--- src/rtl/ace_vram_arbiter.sv ---
// Shares one single-port synchronous VRAM between the Z80 and video fetch; video has priority.
// Optional CPU starvation guard: define ACE_ARB_STARVE_GUARD_EN.
module ace_vram_arbiter #(
    parameter int AW          = 10,
    parameter int DW          = 8,
    parameter int MAX_VID_RUN = 4
) (
    input  logic          clk,
    input  logic          reset,
    input  logic          vid_req,
    input  logic [AW-1:0] vid_addr,
    output logic [DW-1:0] vid_data,
    output logic          vid_ack,
    input  logic          cpu_sel,
    input  logic          cpu_rd,
    input  logic          cpu_wr,
    input  logic [AW-1:0] cpu_addr,
    input  logic [DW-1:0] cpu_din,
    output logic [DW-1:0] cpu_dout,
    output logic          cpu_wait_n,
    output logic [AW-1:0] ram_addr,
    output logic [DW-1:0] ram_din,
    output logic          ram_we,
    input  logic [DW-1:0] ram_dout,
    output logic [1:0]    dbg_state
);

    // Handshakes: vid_req is a level held until the one-cycle vid_ack (data valid with it);
    // the CPU strobe is stalled by cpu_wait_n low until its access completes (cpu_done).
    typedef enum logic [1:0] {ST_IDLE = 2'd0, ST_ISSUE = 2'd1, ST_CAPT = 2'd2} state_t;

    state_t        state_q, state_d;
    logic          owner_cpu_q, owner_cpu_d;
    logic          op_wr_q, op_wr_d;
    logic          abort_q, abort_d;
    logic          cpu_done_q, cpu_done_d;
    logic          vid_ack_q, vid_ack_d;
    logic          ram_we_q, ram_we_d;
    logic [AW-1:0] ram_addr_q, ram_addr_d;
    logic [DW-1:0] ram_din_q, ram_din_d;
    logic [DW-1:0] vid_data_q, vid_data_d;
    logic [DW-1:0] cpu_dout_q, cpu_dout_d;

    logic cpu_req, cpu_busy, cpu_pend, arb_point, guard_hit, cpu_grant, vid_grant;

    assign cpu_req    = cpu_sel & (cpu_rd | cpu_wr) & ~cpu_done_q;
    assign cpu_wait_n = ~cpu_req;
    // The CPU access already in flight must not be granted a second time at its own CAPT edge.
    assign cpu_busy   = owner_cpu_q & ~abort_q & (state_q != ST_IDLE);
    assign cpu_pend   = cpu_req & ~cpu_busy;
    assign arb_point  = (state_q == ST_IDLE) || (state_q == ST_CAPT);
    assign cpu_grant  = arb_point & cpu_pend & (~vid_req | guard_hit);
    assign vid_grant  = arb_point & vid_req & ~cpu_grant;

`ifdef ACE_ARB_STARVE_GUARD_EN
    localparam int RW = $clog2(MAX_VID_RUN + 1);
    localparam logic [RW-1:0] RUN_MAX = RW'(MAX_VID_RUN);

    logic [RW-1:0] run_q, run_d;

    assign guard_hit = cpu_pend && (run_q == RUN_MAX);

    always_comb begin
        run_d = run_q;
        if (!cpu_pend || cpu_grant) run_d = '0;
        else if (vid_grant) run_d = run_q + 1'b1;
    end

    always_ff @(posedge clk or negedge reset) begin
        if (!reset) run_q <= '0;
        else        run_q <= run_d;
    end
`else
    assign guard_hit = 1'b0;
`endif

    always_comb begin
        state_d     = state_q;
        owner_cpu_d = owner_cpu_q;
        op_wr_d     = op_wr_q;
        abort_d     = abort_q;
        cpu_done_d  = cpu_done_q;
        vid_ack_d   = 1'b0;
        ram_we_d    = 1'b0;
        ram_addr_d  = ram_addr_q;
        ram_din_d   = ram_din_q;
        vid_data_d  = vid_data_q;
        cpu_dout_d  = cpu_dout_q;

        if (!cpu_sel) cpu_done_d = 1'b0;
        if (cpu_busy && !cpu_sel) abort_d = 1'b1;

        case (state_q)
            ST_ISSUE: state_d = ST_CAPT;
            ST_CAPT: begin
                if (!owner_cpu_q) begin
                    vid_data_d = ram_dout;
                    vid_ack_d  = 1'b1;
                end else begin
                    if (!op_wr_q) cpu_dout_d = ram_dout;
                    // An aborted bus cycle still finishes at the RAM but never reports done.
                    if (cpu_sel && !abort_q) cpu_done_d = 1'b1;
                end
            end
            default: ;
        endcase

        if (arb_point) begin
            state_d = ST_IDLE;
            if (cpu_grant) begin
                state_d     = ST_ISSUE;
                owner_cpu_d = 1'b1;
                op_wr_d     = cpu_wr;
                abort_d     = 1'b0;
                ram_addr_d  = cpu_addr;
                ram_din_d   = cpu_din;
                ram_we_d    = cpu_wr;
            end else if (vid_grant) begin
                state_d     = ST_ISSUE;
                owner_cpu_d = 1'b0;
                ram_addr_d  = vid_addr;
            end
        end
    end

    always_ff @(posedge clk or negedge reset) begin
        if (!reset) begin
            state_q     <= ST_IDLE;
            owner_cpu_q <= 1'b0;
            op_wr_q     <= 1'b0;
            abort_q     <= 1'b0;
            cpu_done_q  <= 1'b0;
            vid_ack_q   <= 1'b0;
            ram_we_q    <= 1'b0;
            ram_addr_q  <= '0;
            ram_din_q   <= '0;
            vid_data_q  <= '0;
            cpu_dout_q  <= '0;
        end else begin
            state_q     <= state_d;
            owner_cpu_q <= owner_cpu_d;
            op_wr_q     <= op_wr_d;
            abort_q     <= abort_d;
            cpu_done_q  <= cpu_done_d;
            vid_ack_q   <= vid_ack_d;
            ram_we_q    <= ram_we_d;
            ram_addr_q  <= ram_addr_d;
            ram_din_q   <= ram_din_d;
            vid_data_q  <= vid_data_d;
            cpu_dout_q  <= cpu_dout_d;
        end
    end

    assign vid_data  = vid_data_q;
    assign vid_ack   = vid_ack_q;
    assign cpu_dout  = cpu_dout_q;
    assign ram_addr  = ram_addr_q;
    assign ram_din   = ram_din_q;
    assign ram_we    = ram_we_q;
    assign dbg_state = state_q;

endmodule
--- config.mk ---
export PLATFORM = ihp-sg13g2
export DESIGN_NAME = ace_vram_arbiter
export DESIGN_NICKNAME = d
export VERILOG_FILES = /design/src/rtl/ace_vram_arbiter.sv
export SDC_FILE = /design/constraint.sdc
export NUM_CORES = 1
export LEC_CHECK = 0
export ABC_AREA = 1
export BUFFER_PORTS_ARGS = -buffer_cell sg13g2_buf_4
export CORE_MARGIN = 30
export CORE_UTILIZATION = 50
export CTS_CLUSTER_SIZE = 7
export DETAILED_ROUTE_END_ITERATION = 10
export HOLD_SLACK_MARGIN = 0.15
export MAX_ROUTING_LAYER = Metal4
export PLACE_DENSITY = 0.78
export SLEW_MARGIN = 20
export SYNTH_ARGS = -nofsm -noshare
export SYNTH_HDL_FRONTEND = slang
export SYNTH_SLANG_ARGS = --single-unit
--- constraint.sdc ---
create_clock -name clk -period 1.45 [get_ports clk]
set_input_delay 0.2175 -clock clk [delete_from_list [all_inputs] [get_ports clk]]
set_output_delay 0.2175 -clock clk [all_outputs]
set_load 0.05 [all_outputs]
==> results by group, run 1 <==
Outcome
  • Status: finished clean

Setup path
  • CP max stage delay: 0.36 ns
  • CP Capture Type: output port
  • Crit-path cells: dlygate4sd3_1, buf_4, nor2_1, nor2_2, buf_1, inv_1, buf_4
  • Most used cell, CP: buf_4
  • Slowest CP cell: dlygate4sd3_1
  • CP Class: in2out
  • Crit-path leading delay family: buffers and inverters
  • Buffers & Inverters on Critical Path: 5
  • CP Launch Type: input pin
  • Crit path required time: 1.23 ns
  • Crit path arrival time: 1.13 ns
  • Crit Path Max Fanout: 7

Clock network
  • Worst-skew pair later-pin latency: 0.23 ns
  • Post-CTS setup buffers: 0
  • CTS HTree Levels: 3
  • Clock-pin transition on the worst setup and hold timing paths: 0.04 ns
  • CTS sink cnt: 42
  • CTS max path bufs: 2
  • Post-CTS sizing: 0
  • CTS buffer count: 9
  • Hold Buf Count CTS: 5
  • CTS tree: done
  • Clk Tree Root Cell: buf_4

Drt
  • DR WL Metal3: 2.96 mm
  • Router iterations before antenna repair: 4
  • Routed Antenna Nets: 0
  • Overall routed net length: 8.16 mm
  • WL per Instance: 25.1 um
  • DRT iter0 DRCs: 81
  • Via count: 1631
  • Avg Vias per Cell: 5.02
  • Metal2 wire length: 5.14 mm
  • Metal4 WL post-DR: 70 um
  • DRC: 0

STA
  • Worst relative slew slack: 89.8%
  • RSZ-0062 raised after global routing: false
  • Max-slew violations: 0
  • Setup_tns: 0 ns
  • Max-fanout violation count: 0
  • Final Skew: 0.00403 ns
  • Fin crit share: 93.2%
  • Tmin final: 1.35 ns
  • Max Freq: 0.740 GHz
  • Final hold viol count: 0
  • Worst slew pin tran: 0.256 ns
  • Final Setup Violations: 0

GRT
  • Initial antenna violation count: 0
  • Vias in the first global route: 1740
  • Global route overflow: 0
  • First-pass GRT wire length: 12.0 mm
  • Pin count of the biggest net entering global routing: 9
  • Total Routing Usage GR: 7.79%

Power
  • Total power: 5170 uW
  • Leak pwr: 0.144 uW
  • PwrDens: 1050 nW/um^2
  • Peak VDD IR: 13.0 mV

Floorplanning
  • Core footprint: 6590 sq um
  • FP Rows: 21
  • Die Height: 143 um
  • Die Width: 143 um
  • I/O pin total: 81
  • TAP cells: 0
  • DIE AREA: 20600 sq um
  • Starting Density: 52.7%

Final layout
  • Post-layout net count: 363
  • Share of post-route cells with drive strength above 1: 30.2%
  • Commonest non-fill, non-tap cell in the layout: buf_4
  • Most frequent cells in the layout: buf_4 (89), nand2_1 (49), dfrbpq_1 (42)
  • N_diodes: 0
  • Area delta synth->final: 41.4%

Placement
  • PortBufs: 80
  • Placer Congestion: 0.651
  • HPWL Detailed: 6.84 mm

Synthesis
  • Xor/xnor share of the synthesized area: 0%
  • Syn Area/Cell: 16.2 sq um
  • Cells after Synth: 214
  • Mux share of post-synthesis cell area: 0%
  • FF+latch count, synth: 42
  • Synth warn: 1
  • Sequential share of the synthesized area: 59.2%
  • Simple-gate share of the synthesized area: 20.4%
  • Compound-Gate Fraction of Synth Area: 10.0%
  • Main combinational cell family by area after synthesis: simple AND/OR/NAND/NOR gates
  • Area of the mapped netlist: 3470 sq um
  • Synthesized net count: 256
  • Unique cell type count in the Yosys netlist: 18

Flow run
  • Max-cap violations: 0

Min path
  • Worst hold path class: in2reg
-- registers in the layout, summed over array words and instances (netlist names) --
name / count
dbg_state: 2
cpu_dout: 8
ram_din: 8
ram_we: 1
ram_addr: 10
vid_data: 8
abort_q: 1
op_wr_q: 1
vid_ack: 1
cpu_done_q: 1
owner_cpu_q: 1
-- synth_stat cells --
| cell | n | area (sq um) |
|---|---|---|
| dfrbpq_1 | 42 | 2060 |
| nor2_1 | 5 | 36.3 |
| buf_1 | 7 | 50.8 |
| inv_1 | 35 | 191 |
| nand2_1 | 49 | 356 |
| a21oi_1 | 2 | 18.1 |
| buf_8 | 3 | 70.8 |
| nor2_2 | 3 | 32.7 |
| nand3_1 | 13 | 118 |
| o21ai_1 | 35 | 318 |
| nand3b_1 | 10 | 127 |
| a21o_1 | 1 | 12.7 |
| buf_4 | 1 | 14.5 |
| inv_2 | 2 | 14.5 |
| nand2b_1 | 1 | 9.07 |
| buf_2 | 2 | 18.1 |
| nor2b_1 | 1 | 9.07 |
| nand2_2 | 2 | 21.8 |
-- per-layer routing --
metal   global-route usage (%)  up-vias  share of wire, %
Metal1                       -      918                 -
Metal2                    16.3      692                63
Metal3                    7.27       21                36
Metal4                       0        0              0.86
Metal5                       -        -                 0
-- stage by stage --
| stage | hold WS, ns | cells | setup slack (ns) | util [%] | area (sq um) |
|---|---|---|---|---|---|
| CTS | 0.151 | 324 | 0.111 | 74.3 | 4900 |
| detailed placement | 0.286 | 304 | 0.273 | 70.6 | 4650 |
| floorplan | 0.274 | 214 | 0.478 | - | 3470 |
| global route | 0.155 | 325 | 0.0448 | 74.5 | 4910 |
| global placement | 0.281 | 304 | 0.298 | 70.6 | 4650 |
| finish | 0.165 | 325 | 0.0986 | 74.5 | 4910 |
-- final timing paths --
check / from / end / slack [ns] / cells after the start
hold reg to reg: cpu_dout[0]$_DFFE_PN0P_ / cpu_dout[0]$_DFFE_PN0P_ / 0.29 / 2
max in group asynchronous: reset / vid_data[0]$_DFFE_PN0P_ / 0.83 / 3
setup / recovery: cpu_wr / cpu_wait_n / 0.1 / 7
hold / removal: cpu_din[1] / ram_din[1]$_DFFE_PN0P_ / 0.16 / 3
setup reg to reg: dbg_state[0]$_DFFE_PN0P_ / ram_din[4]$_DFFE_PN0P_ / 0.30 / 7
min in group asynchronous: reset / ram_addr[5]$_DFFE_PN0P_ / 0.20 / 1
-- layout make-up --
type | count | area, sq um
inverter | 37 | 205
fill | 310 | 1680
clock inverter | 6 | 32.7
sequential | 42 | 2060
multi-input combinational | 122 | 1060
clock buffer | 9 | 131
timing repair buffer | 109 | 1430
-- tightest hold or removal path, cell delays in order --
cell     delay [ns]
buf_4          0.06
inv_1          0.03
o21ai_1        0.05
-- kinds of logic (layout without fill, tap and decap cells) --
family,Yosys count,in the layout
and+or+nand+nor,84,84
DFF,42,42
buffers and inverters,50,161
AOI/OAI and AO/OA,38,38
-- power breakdown --
group | switching [uW] | internal, uW | total [uW]
Combinational | 1370 | 777 | 2140
Clock | 257 | 240 | 497
Sequential | 210 | 2320 | 2530
Total | 1830 | 3340 | 5170
(Power assumes the default switching activity.)
==> inputs of run 2 (changes only) <==
- CORE_UTILIZATION: 50 -> 45
- PLACE_DENSITY: 0.78 -> 0.74
- clock period: 1.45 -> 1.1 ns (I/O delays scaled with it)
==> run 2 against run 1 <==
Effect of this change:
- largest cell class unchanged
- worst hold slack improved by 0.017 ns
- global-route usage fell by 0.099 points
- routed wire length rose by 6.0%
- clock skew rose by 0.0018 ns
- sequential power rose by 32%
- clock power rose by 36%
- sequential cell count did not move
- cell area rose by 5.9%
- combinational power rose by 36%
- critical path type is now in2async
- cell count rose by 5.2%
==> results by group, run 2 (synthesis results as in run 1) <==
STA
  • Max Freq: 0.955 GHz
  • Final WS setup: 0.0533 ns (-0.0454 ns)
  • Setup_tns: 0 ns (unchanged)
  • Final Skew: 0.00585 ns (+0.00182 ns)
  • Final hold viol count: 0 (unchanged)
  • RSZ-0062 raised after global routing: false
  • Fin crit share: 95.2%
  • Final Setup Violations: 0 (unchanged)
  • Max-fanout violation count: 0 (unchanged)
  • Worst slew pin tran: 0.232 ns (-0.0240 ns)
  • Worst relative slew slack: 90.7% (+0.96 points)
  • Min Hold Slack: 0.182 ns (+0.0171 ns)
  • Max-slew violations: 0 (unchanged)
  • Tmin final: 1.05 ns

Final layout
  • Commonest non-fill, non-tap cell in the layout: buf_4
  • Most frequent cells in the layout: buf_4 (91), nand2_1 (49), dfrbpq_1 (42)
  • Multi-input logic area: 1070 sq um (+0.69%)
  • Share of post-route cells with drive strength above 1: 31.6% (+1.4 points)
  • Post-layout net count: 380 (+4.7%)
  • N_diodes: 0 (unchanged)
  • Fillers: 390 (+26%)
  • Storage cell area: 2060 sq um (unchanged)
  • Area delta synth->final: 49.7%
  • Max FFs per register: 10 (unchanged)

Clock network
  • CTS tree: done
  • CTS buffer count: 9 (unchanged)
  • CTS max path bufs: 2 (unchanged)
  • CTS sink cnt: 42 (unchanged)
  • Worst-skew pair later-pin latency: 0.23 ns (about the same)
  • Clk Tree Root Cell: buf_4
  • Clock-pin transition on the worst setup and hold timing paths: 0.05 ns (about the same)
  • CTS HTree Levels: 3 (unchanged)

Setup path
  • CP max stage delay: 0.35 ns (about the same)
  • Slowest CP cell: dlygate4sd3_1
  • Crit-path cells: dlygate4sd3_1, buf_4, buf_4, buf_2, buf_1
  • Buffers & Inverters on Critical Path: 5 (unchanged)
  • Crit Path Max Fanout: 8 (+1)
  • Critical Path Start: reset
  • Crit-path leading delay family: buffers and inverters
  • R2r setup slk: 0.10 ns (-0.20 ns)
  • Crit path required time: 1.14 ns (-0.09 ns)
  • RR Startpoint: dbg_state[0]$_DFFE_PN0P_
  • Crit path arrival time: 1.09 ns (-0.04 ns)
  • CP Capture Type: asynchronous set/reset pin
  • CP Class: in2async
  • Most used cell, CP: buf_4
  • CP Launch Type: input pin

Floorplanning
  • Die Width: 148 um (+3.1%)
  • I/O pin total: 81 (unchanged)
  • DIE AREA: 21900 sq um (+6.4%)
  • Die Height: 148 um (+3.1%)
  • TAP cells: 0 (unchanged)
  • Core footprint: 7600 sq um (+15%)
  • Starting Density: 45.7% (-7.0 points)
  • FP Rows: 23 (+9.5%)

Min path
  • Hold path startpoint: vid_addr[4]
  • Worst hold path class: in2reg

Flow run
  • Max-cap violations: 0 (unchanged)

Drt
  • DRT iter0 DRCs: 103 (+27%)
  • WL per Instance: 25.3 um (+0.73%)
  • Overall routed net length: 8.65 mm (+6.0%)
  • Router iterations before antenna repair: 4 (unchanged)
  • Routed Antenna Nets: 0 (unchanged)
  • DRC: 0 (unchanged)
  • Avg Vias per Cell: 5.16 (+2.8%)
  • Via count: 1765 (+8.2%)

Placement
  • PortBufs: 80 (unchanged)
  • Worst slack at placement: 0.0357 ns (-0.237 ns)
  • Placer Congestion: 0.643 (-1.3%)
  • HPWL Detailed: 6.95 mm (+1.5%)

Power
  • Leak pwr: 0.190 uW (+32%)
  • Peak VDD IR: 13.1 mV (+0.47%)
  • PwrDens: 1330 nW/um^2 (+26%)

GRT
  • Initial antenna violation count: 0 (unchanged)
  • Pin count of the biggest net entering global routing: 9 (unchanged)
  • Global route overflow: 0 (unchanged)
  • Total Routing Usage GR: 7.69% (-0.099 points)
  • First-pass GRT wire length: 13.1 mm (+8.5%)
  • Vias in the first global route: 1855 (+6.6%)

Outcome
  • Status: finished clean
[run 2: cell count changes in the layout (fill, tap and decap cells not counted), moves of 2 or more]
cell           previous run  this run
buf_2                     2         7
buf_4                    89        91
dlygate4sd3_1             6        19
buf_1                    21        17
[run 2: cell type report]
| class | count | share of cell area (%) |
|---|---|---|
| multi-input cells | 122 | 20.5 |
| inverters | 37 | 3.94 |
| flip-flops and latches | 42 | 39.6 |
| clock buffers | 9 | 2.51 |
| repair buffers | 126 | 32.9 |
| clock inverters | 6 | 0.628 |
[run 2: final timing paths]
| check | end | cells past startpoint |
|---|---|---|
| setup / recovery | vid_data[1]$_DFFE_PN0P_ | 5 |
| hold / removal | ram_addr[4]$_DFFE_PN0P_ | 5 |
| setup reg to reg | ram_din[0]$_DFFE_PN0P_ | 7 |
| hold reg to reg | vid_data[0]$_DFFE_PN0P_ | 2 |
| max in group clk | cpu_wait_n | 6 |
| min in group asynchronous | ram_addr[4]$_DFFE_PN0P_ | 2 |
[run 2: tightest hold or removal path: stages]
cell,delay [ns]
buf_4,0.06
inv_1,0.03
o21ai_1,0.06
nand2_1,0.04
nand2_1,0.04
[run 2: report_power, final]
part	switching [uW]	total, uW	internal [uW]
registers	278	3330	3060
logic	1820	2900	1080
clock network	357	674	317
total	2460	6910	4450
[run 2: routing by layer]
layer   up-vias  track usage, %  routed length [um]
Metal1      955               -                   -
Metal5        -               -                   0
Metal3       24            7.20                3140
Metal2      786            16.0                5430
Metal4        0               0                  84
[run 2: repair_timing]
item,CTS,global route
hold endpoints to repair,31,0
resized for setup,0,4
setup buffers,0,2
setup endpoints to repair,0,22
hold buffers,19,0
[run 2: through the flow]
stage,instance area (sq um),total power [uW],std cells,util [%]
2_1_floorplan,3470,5050,214,-
3_3_place_gp,4700,6190,305,61.8
3_5_place_dp,4700,6240,306,61.9
4_1_cts,5180,6970,340,68.2
5_1_grt,5200,7270,342,68.5
6_report,5200,6910,342,68.5
==> inputs of run 3 (changes only) <==
- PLACE_DENSITY: 0.74 -> 0.78
==> run 3 against run 2 <==
Effect of this change:
- fmax up 3.0%
- critical path depth up 1
- core utilization down 0.48 points
- sequential share of layout area is 0.31 points higher
- cell area is 0.70% lower
- clock skew barely moved
- largest cell class unchanged
- highest routed layer unchanged
==> results by group, run 3 (synthesis results as in run 1) <==
Floorplanning
  • FP Rows: 23 (unchanged)
  • I/O pin total: 81 (unchanged)
  • DIE AREA: 21900 sq um (unchanged)
  • Core footprint: 7600 sq um (unchanged)
  • Die Width: 148 um (unchanged)
  • Starting Density: 45.7% (unchanged)
  • TAP cells: 0 (unchanged)
  • Die Height: 148 um (unchanged)

STA
  • Final Setup Violations: 0 (unchanged)
  • Worst relative slew slack: 90.8% (about the same)
  • Max-fanout violation count: 0 (unchanged)
  • RSZ-0062 raised after global routing: false
  • Max-slew violations: 0 (unchanged)
  • Final Skew: 0.00631 ns (+0.000461 ns)
  • Fin crit share: 92.4% (-2.8 points)
  • Final hold viol count: 0 (unchanged)
  • Max Freq: 0.984 GHz (+3.0%)
  • Tmin final: 1.02 ns (-0.0304 ns)
  • Setup_tns: 0 ns (unchanged)
  • Worst slew pin tran: 0.232 ns (-0.000397 ns)

Setup path
  • Worst reg-to-reg path cell count: 6 (-1)
  • CP Launch Type: flip-flop
  • R2r setup slk: 0.09 ns (about the same)
  • CP max stage delay: 0.18 ns (-0.17 ns)
  • CP Class: reg2out
  • Slowest CP cell: dfrbpq_1
  • R2r endpoint: ram_addr[4]$_DFFE_PN0P_
  • Crit path arrival time: 0.85 ns (-0.24 ns)
  • Most used cell, CP: buf_4
  • Instance count on the critical path: 6 (+1)
  • Critical Path Start: cpu_done_q$_DFF_PN0_
  • CP Capture Type: output port
  • Crit-path cells: inv_2, nand2_2, nor2_2, buf_4, inv_1, buf_4
  • Buffers & Inverters on Critical Path: 4 (-1)
  • Crit Path Max Fanout: 8 (unchanged)
  • RR Startpoint: dbg_state[0]$_DFFE_PN0P_
  • Crit path capture: cpu_wait_n
  • Crit path required time: 0.94 ns (-0.20 ns)
  • Crit-path leading delay family: buffers and inverters

Final layout
  • Max FFs per register: 10 (unchanged)
  • Most frequent cells in the layout: buf_4 (90), nand2_1 (49), inv_1 (41), dfrbpq_1 (41), o21ai_1 (35)
  • Post-layout net count: 379 (-0.26%)
  • Multi-input logic area: 1060 sq um (-0.68%)
  • Share of post-route cells with drive strength above 1: 29.9% (-1.7 points)
  • Commonest non-fill, non-tap cell in the layout: buf_4
  • Storage cell area: 2060 sq um (about the same)
  • Post-route cell area: 5170 sq um (-0.70%)
  • Fillers: 382 (-2.1%)
  • N_diodes: 0 (unchanged)
  • Area delta synth->final: 48.7%

GRT
  • Routing usage on Metal2: 15.9% (-0.15 points)
  • GR Util Metal3: 6.99% (-0.21 points)
  • Total Routing Usage GR: 7.57% (-0.13 points)
  • Global route overflow: 0 (unchanged)
  • Initial antenna violation count: 0 (unchanged)
  • Pin count of the biggest net entering global routing: 9 (unchanged)
  • Busiest grt layer: Metal2
  • Metal4 usage: 0% (unchanged)
  • First-pass GRT wire length: 12.5 mm (-4.0%)
  • Vias in the first global route: 1770 (-4.6%)

Placement
  • Placer Congestion: 0.630 (-2.0%)
  • PortBufs: 80 (unchanged)
  • Placed cell area: 4700 sq um (about the same)
  • HPWL Detailed: 6.83 mm (-1.7%)

Drt
  • Avg Vias per Cell: 4.94 (-4.4%)
  • DRT iter0 DRCs: 91 (-12%)
  • DRC: 0 (unchanged)
  • Metal4 WL post-DR: 123 um (+46%)
  • Router iterations before antenna repair: 4 (unchanged)
  • Routed Antenna Nets: 0 (unchanged)
  • Via count: 1683 (-4.6%)
  • DR WL Metal3: 2.97 mm (-5.3%)
  • Overall routed net length: 8.52 mm (-1.5%)
  • Metal2 wire length: 5.43 mm (about the same)
  • WL per Instance: 25.0 um (-1.2%)

Clock network
  • CTS buffer count: 9 (unchanged)
  • CTS sink cnt: 42 (unchanged)
  • CTS tree: done
  • Clock-pin transition on the worst setup and hold timing paths: 0.05 ns (about the same)
  • Worst-skew pair later-pin latency: 0.23 ns (about the same)
  • CTS max path bufs: 2 (unchanged)
  • CTS HTree Levels: 3 (unchanged)
  • Clk Tree Root Cell: buf_4

Min path
  • Hold path startpoint: vid_addr[5]
  • Worst hold path class: in2reg
  • Hold depth: 5 (unchanged)

Power
  • Leak pwr: 0.194 uW (+2.0%)
  • Peak VDD IR: 10.5 mV (-20%)
  • PwrDens: 1340 nW/um^2 (+0.54%)

Outcome
  • Status: finished clean

Flow run
  • Max-cap violations: 0 (unchanged)
-- run 3: worst register-to-register path: cells and delay by family, from the launching register on --
| kind | cells | stage delay (ns) |
|---|---|---|
| buffers and inverters | 1 | 0.20 |
| flip-flops | 1 | 0.22 |
| AND/OR/NAND/NOR | 5 | 0.48 |
-- run 3: timing repair --
action	in CTS	in global routing
gates cloned	0	0
hold endpoints to repair	27	0
setup buffers	0	1
hold buffers	18	0
pin swaps	0	2
resized for setup	2	1
setup endpoints to repair	1	5
-- run 3: how the worst min path moves through the flow --
stage	to	slack [ns]
finish	ram_addr[5]$_DFFE_PN0P_	0.19
global route	ram_addr[7]$_DFFE_PN0P_	0.19
CTS	ram_addr[3]$_DFFE_PN0P_	0.18
detailed placement	dbg_state[1]$_DFFE_PN0P_	0.28
global placement	dbg_state[1]$_DFFE_PN0P_	0.27
floorplan	abort_q$_DFF_PN0_	0.26
-- run 3: layout make-up --
type,instances,share of cell area (%)
Timing Repair Buffer,125,32.5
Multi-Input combinational cell,122,20.5
Clock buffer,9,2.53
Inverter,37,3.97
Clock inverter,6,0.632
Sequential cell,42,39.9
-- run 3: per-stage QoR --
step / hold slack (ns) / std cells / utilization, % / worst slack [ns] / power, uW
2_1_floorplan: 0.257 / 214 / - / 0.128 / 5050
3_3_place_gp: 0.268 / 308 / 61.9 / 0.0987 / 6180
3_5_place_dp: 0.277 / 308 / 61.9 / 0.0863 / 6230
4_1_cts: 0.183 / 340 / 67.9 / 0.0394 / 6940
5_1_grt: 0.186 / 341 / 68.0 / 0.00512 / 7220
6_report: 0.189 / 341 / 68.0 / 0.0837 / 6900
-- run 3: power by group --
| group | internal [uW] | switching (uW) |
|---|---|---|
| logic | 1070 | 1830 |
| registers | 3060 | 276 |
| clock network | 317 | 351 |
-- run 3: routing by layer --
metal   vias up  share of wire, %
Metal3       22                35
Metal4        0               1.4
Metal5        -                 0
Metal1      946                 -
Metal2      715                64
